## config.mk

```make
export PLATFORM = ihp-sg13g2
export DESIGN_NAME = counter_4bit
export DESIGN_NICKNAME = d
export VERILOG_FILES = /design/src/rtl/counter_4bit.sv
export SDC_FILE = /design/constraint.sdc
export NUM_CORES = 1
export LEC_CHECK = 0
export ABC_AREA = 1
export BUFFER_PORTS_ARGS = -buffer_cell sg13g2_buf_1
export CORE_AREA = 18 18 81 84
export CTS_CLUSTER_DIAMETER = 80
export DETAILED_ROUTE_END_ITERATION = 8
export DIE_AREA = 0 0 99 102
export PLACE_DENSITY_LB_ADDON = 0.08
export SETUP_SLACK_MARGIN = 0.15
export SLEW_MARGIN = 20
export SYNTH_ARGS = -nofsm -noshare
export SYNTH_HDL_FRONTEND = slang
export SYNTH_SLANG_ARGS = --single-unit
```

## constraint.sdc

```tcl
create_clock -name clk -period 0.8 [get_ports clk]
set_input_delay 0.04 -clock clk [delete_from_list [all_inputs] [get_ports clk]]
set_output_delay 0.04 -clock clk [all_outputs]
set_load 0.02 [all_outputs]
```

## src/rtl/counter_4bit.sv

```systemverilog
// Free-running WIDTH-bit up-counter with count enable and asynchronous active-high clear.
// One-cycle latency from en to cnt; tc is combinational so stages can be chained en-to-tc.
module counter_4bit #(
   parameter int WIDTH = 4
) (
   input  logic             clk,
   input  logic             clr,
   input  logic             en,
   output logic [WIDTH-1:0] cnt,
   output logic             tc
);

   logic [WIDTH-1:0] cnt_q;
   logic [WIDTH-1:0] cnt_d;

   // Natural WIDTH-bit overflow supplies the wrap to zero.
   always_comb begin
      cnt_d = cnt_q;
      if (en) begin
         cnt_d = cnt_q + WIDTH'(1);
      end
   end

   always_ff @(posedge clk or posedge clr) begin
      if (clr) begin
         cnt_q <= '0;
      end else begin
         cnt_q <= cnt_d;
      end
   end

   assign cnt = cnt_q;
   assign tc  = en & (&cnt_q);

endmodule

```

# After elaboration in Yosys (flattened, before gate mapping)
# Cells that the tools add are included.
# word_totals
wordCells,4
inputBits,3
out_inout_bits,5
ff_bits,4
# op_classes
n_bitwise,1
reduce_logical,1
add_sub_neg,1
# op_table
cell,n
"4-bit by 1-bit adder with 4-bit output, second input constant",1
4-bit AND reduction,1
1-bit AND,1

# Longest topological paths before layout
# depth
word_depth,2
ltp_mapped,3
ltp_nobuf,3

# Least setup slack after synthesis
# Ideal clock, no wire load.
# synth_timing
kind,reg-to-output
from,"register cnt_q[0], in the netlist cnt[0]"
to,output port tc
t_required_ns,0.760
stages_incl_launch_ff,3
path_buffers,0
slack_ns,0.162
arrival_ns,0.598
path_cell_list,dfrbpq_1 nand2_2 nor3_1
# synth_via
elab_chain_len,2
# synth_rtl
item,line_no,text
from (decl),13,logic [WIDTH-1:0] cnt_q;
from (signal assigned),28,cnt_q <= cnt_d;
4-bit AND reduction,33,assign tc = en & (&cnt_q);
1-bit AND,33,
to (decl),10,output logic tc
# Every way passes these cells.

# Worst setup path in the final report
# layout_timing
from,"register cnt_q[0], in the netlist cnt[0]"
to,"register cnt_q[3], in the netlist cnt[3]"
# layout_via
elab_chain_len,1
# layout_rtl
item,line_no,text
4-bit by 1-bit adder with 4-bit output,20,cnt_d = cnt_q + WIDTH'(1);
# Every way passes these cells.
# A chain may end at the register's enable or synchronous reset.

==> run_results.csv <==
group,metric,value,unit
min_path,hold_path_class,"input port to flip-flop",
synthesis,yosys_warnings,1,
sta,rsz0062_at_grt,"true",
critical_path,endpoint_kind,"flip-flop",
synthesis,synth_xor_area_share,13.8,%
finish,nets,34,
sta,max_freq,1550,MHz
grt,antenna_found_initial,0,
run_status,status,"completed",
detailed_routing,wl_per_cell,24.6,um
detailed_routing,viasPerCell,5.03,
synthesis,synth_fp_nets,19,
place,place_ws,0.192,ns
min_path,worstHoldStart,"en",
job,drv_cap,0,
synthesis,synth_compound_area_share,2.87,%
finish,area_growth,37.9,%
synthesis,syn_area,316,um^2
synthesis,synthDominantAreaCellType,"dfrbpq_1",
critical_path,path_max_fanout,2,
sta,worst_pin_slew,0.124,ns
detailed_routing,drcViolationCount,0,
critical_path,path_cells,"nand2_2 -> buf_2 -> nor2_2 -> xnor2_1",
critical_path,arrival,0.66,ns
sta,final.min_clock_period,0.644,ns
grt,grt_max_degree,5,
finish,largest_register_ff_count,4,
floorplan,n_tap_cell,0,
critical_path,crit_family,"flip-flops",
finish,post-route-util,10.9,%
sta,fin_ws,0.156,ns
detailed_routing,drt-pass1-iter-count,2,
sta,period_share,80.6,%
detailed_routing,totalWireLength,713,um
sta,final_hold_viol_count,0,
grt,grt_remaining_overflow,0,
synthesis,syn-mean-instance-area,19.7,um^2
sta,drv_slew,0,
synthesis,synth_comb_area_leader,"simple AND/OR/NAND/NOR gates",
critical_path,slowest_stage,"dfrbpq_2",
clock_tree,clk_latency,0.14,ns
grt,track_usage,1.23,%
finish,fill_cells,311,
clock_tree,cts_tree,"done",
synthesis,yosys.area.top_type_share,62.1,%
floorplan,std_cell_rows,17,
finish,drive_gt1_share,48.3,%
clock_tree,clkTransAtPathRegs,0.03,ns
clock_tree,cts_buffers,3,
floorplan,ios,8,
detailed_routing,dr_total_vias,146,
synthesis,synthCells,16,
critical_path,crit_start,"cnt[0]",
critical_path,criticalPathCategory,"flip-flop to flip-flop",
finish,diodes,0,
sta,setup-tns-final,0,ns
floorplan,die-area,10100,um^2
finish,final_common_cell,"buf_2",
power_and_ir_drop,finalPower,0.897,mW
clock_tree,cts_sinks,4,
synthesis,synth.mux.area_fraction,0,%
synthesis,ys_ff_latch,4,
synthesis,synthDistinctLibCells,9,
sta,hold-worst-slack,0.0745,ns
sta,relSlewSlack,95.0,%
critical_path,required,0.82,ns
critical_path,slowest_delay,0.19,ns
power_and_ir_drop,ir_drop,9130,uV
sta,setup_viol,0,
finish,mostFrequentLayoutCells,"buf_2 (7), buf_1 (6), inv_1 (3), dfrbpq_2 (3)",
clock_tree,clock-root-buffer,"buf_2",
critical_path,startpoint_type,"flip-flop",
floorplan,die_w,99,um
synthesis,synth.top_cells.by_area,"dfrbpq_1 (62%), xnor2_1 (9.2%), nand2_2 (6.9%)",
grt,grt_pass1_wl,1140,um
synthesis,ys_seq_area_share,62.1,%
detailed_routing,ant_nets,0,
place,buffer_ports.inserted,7,
critical_path,cp.buffers_inverters,1,
floorplan,fp.dieH,102,um
detailed_routing,initialDrtViolationCount,12,
power_and_ir_drop,power_per_cell_area,2060,nW/um^2
floorplan,core-area,4010,um^2
critical_path,reg2reg_from,"cnt[0]",
sta,drv_fanout,0,
grt,grt_pass1_vias,176,
sta,clock_skew,0.000405,ns
floorplan,start_util,7.87,%
place,gp_congestion,0.460,
power_and_ir_drop,p_leak,223,nW
clock_tree,htree_levels,1,
synthesis,yosys.area_share.simple,16.1,%
clock_tree,clock_path_buffers,2,
-- area by class of cell --
cell class                 count  area, um^2  share of cell area, %
timing repair buffer          10        79.8                   18.3
inverter                       3        16.3                   3.75
sequential                     4         201                   46.2
multi-input combinational      9         111                   25.4
clock buffer                   3        27.2                   6.25
-- where the power goes --
group,internal (mW),switching (mW),total [mW]
registers,0.424,0.0371,0.461
logic,0.126,0.182,0.309
clock network,0.0732,0.0540,0.127
-- Yosys cell counts, drive strengths merged --
cell    instances
xnor2           2
a21oi           1
nor3            1
dfrbpq          4
inv             3
nor2            1
nand3           1
nand2           2
xor2            1
-- cell families after synthesis --
group | Yosys count
compound gates | 1
simple gates | 5
buf+inv | 3
flops | 4
xor+xnor | 3
-- through the flow --
step	std cells	area, um^2
after global routing	29	435
after floorplan	16	316
after detailed placement	23	367
final	29	435
after CTS	29	430
after global placement	23	367
-- repair_timing --
item | CTS | global route
setup buffers | 3 | 0
gates resized for setup | 5 | 3
pin swaps | 1 | 1
hold buffers | 0 | 0
endpoints found under the setup margin | 1 | 5
-- per-layer routing --
metal	track usage [%]	routed length, um	part of all wire [%]	up-vias
Metal1	-	-	-	78
Metal2	1.69	210	29	68
Metal3	3.05	503	71	0
Metal4	0	0	0	0
Metal5	0	0	0	-
-- path summary, 6_finish.rpt --
check                           endpoint  slack (ns)  cells after the start
worst max-delay path              cnt[3]        0.16                      4
worst min-delay path              cnt[0]        0.07                      2
worst max register to register    cnt[3]        0.16                      4
worst min register to register    cnt[2]        0.31                      2
max in group asynchronous         cnt[1]        0.59                      2
min in group asynchronous         cnt[2]        0.19                      2
Power figures use the tool's default switching activity.
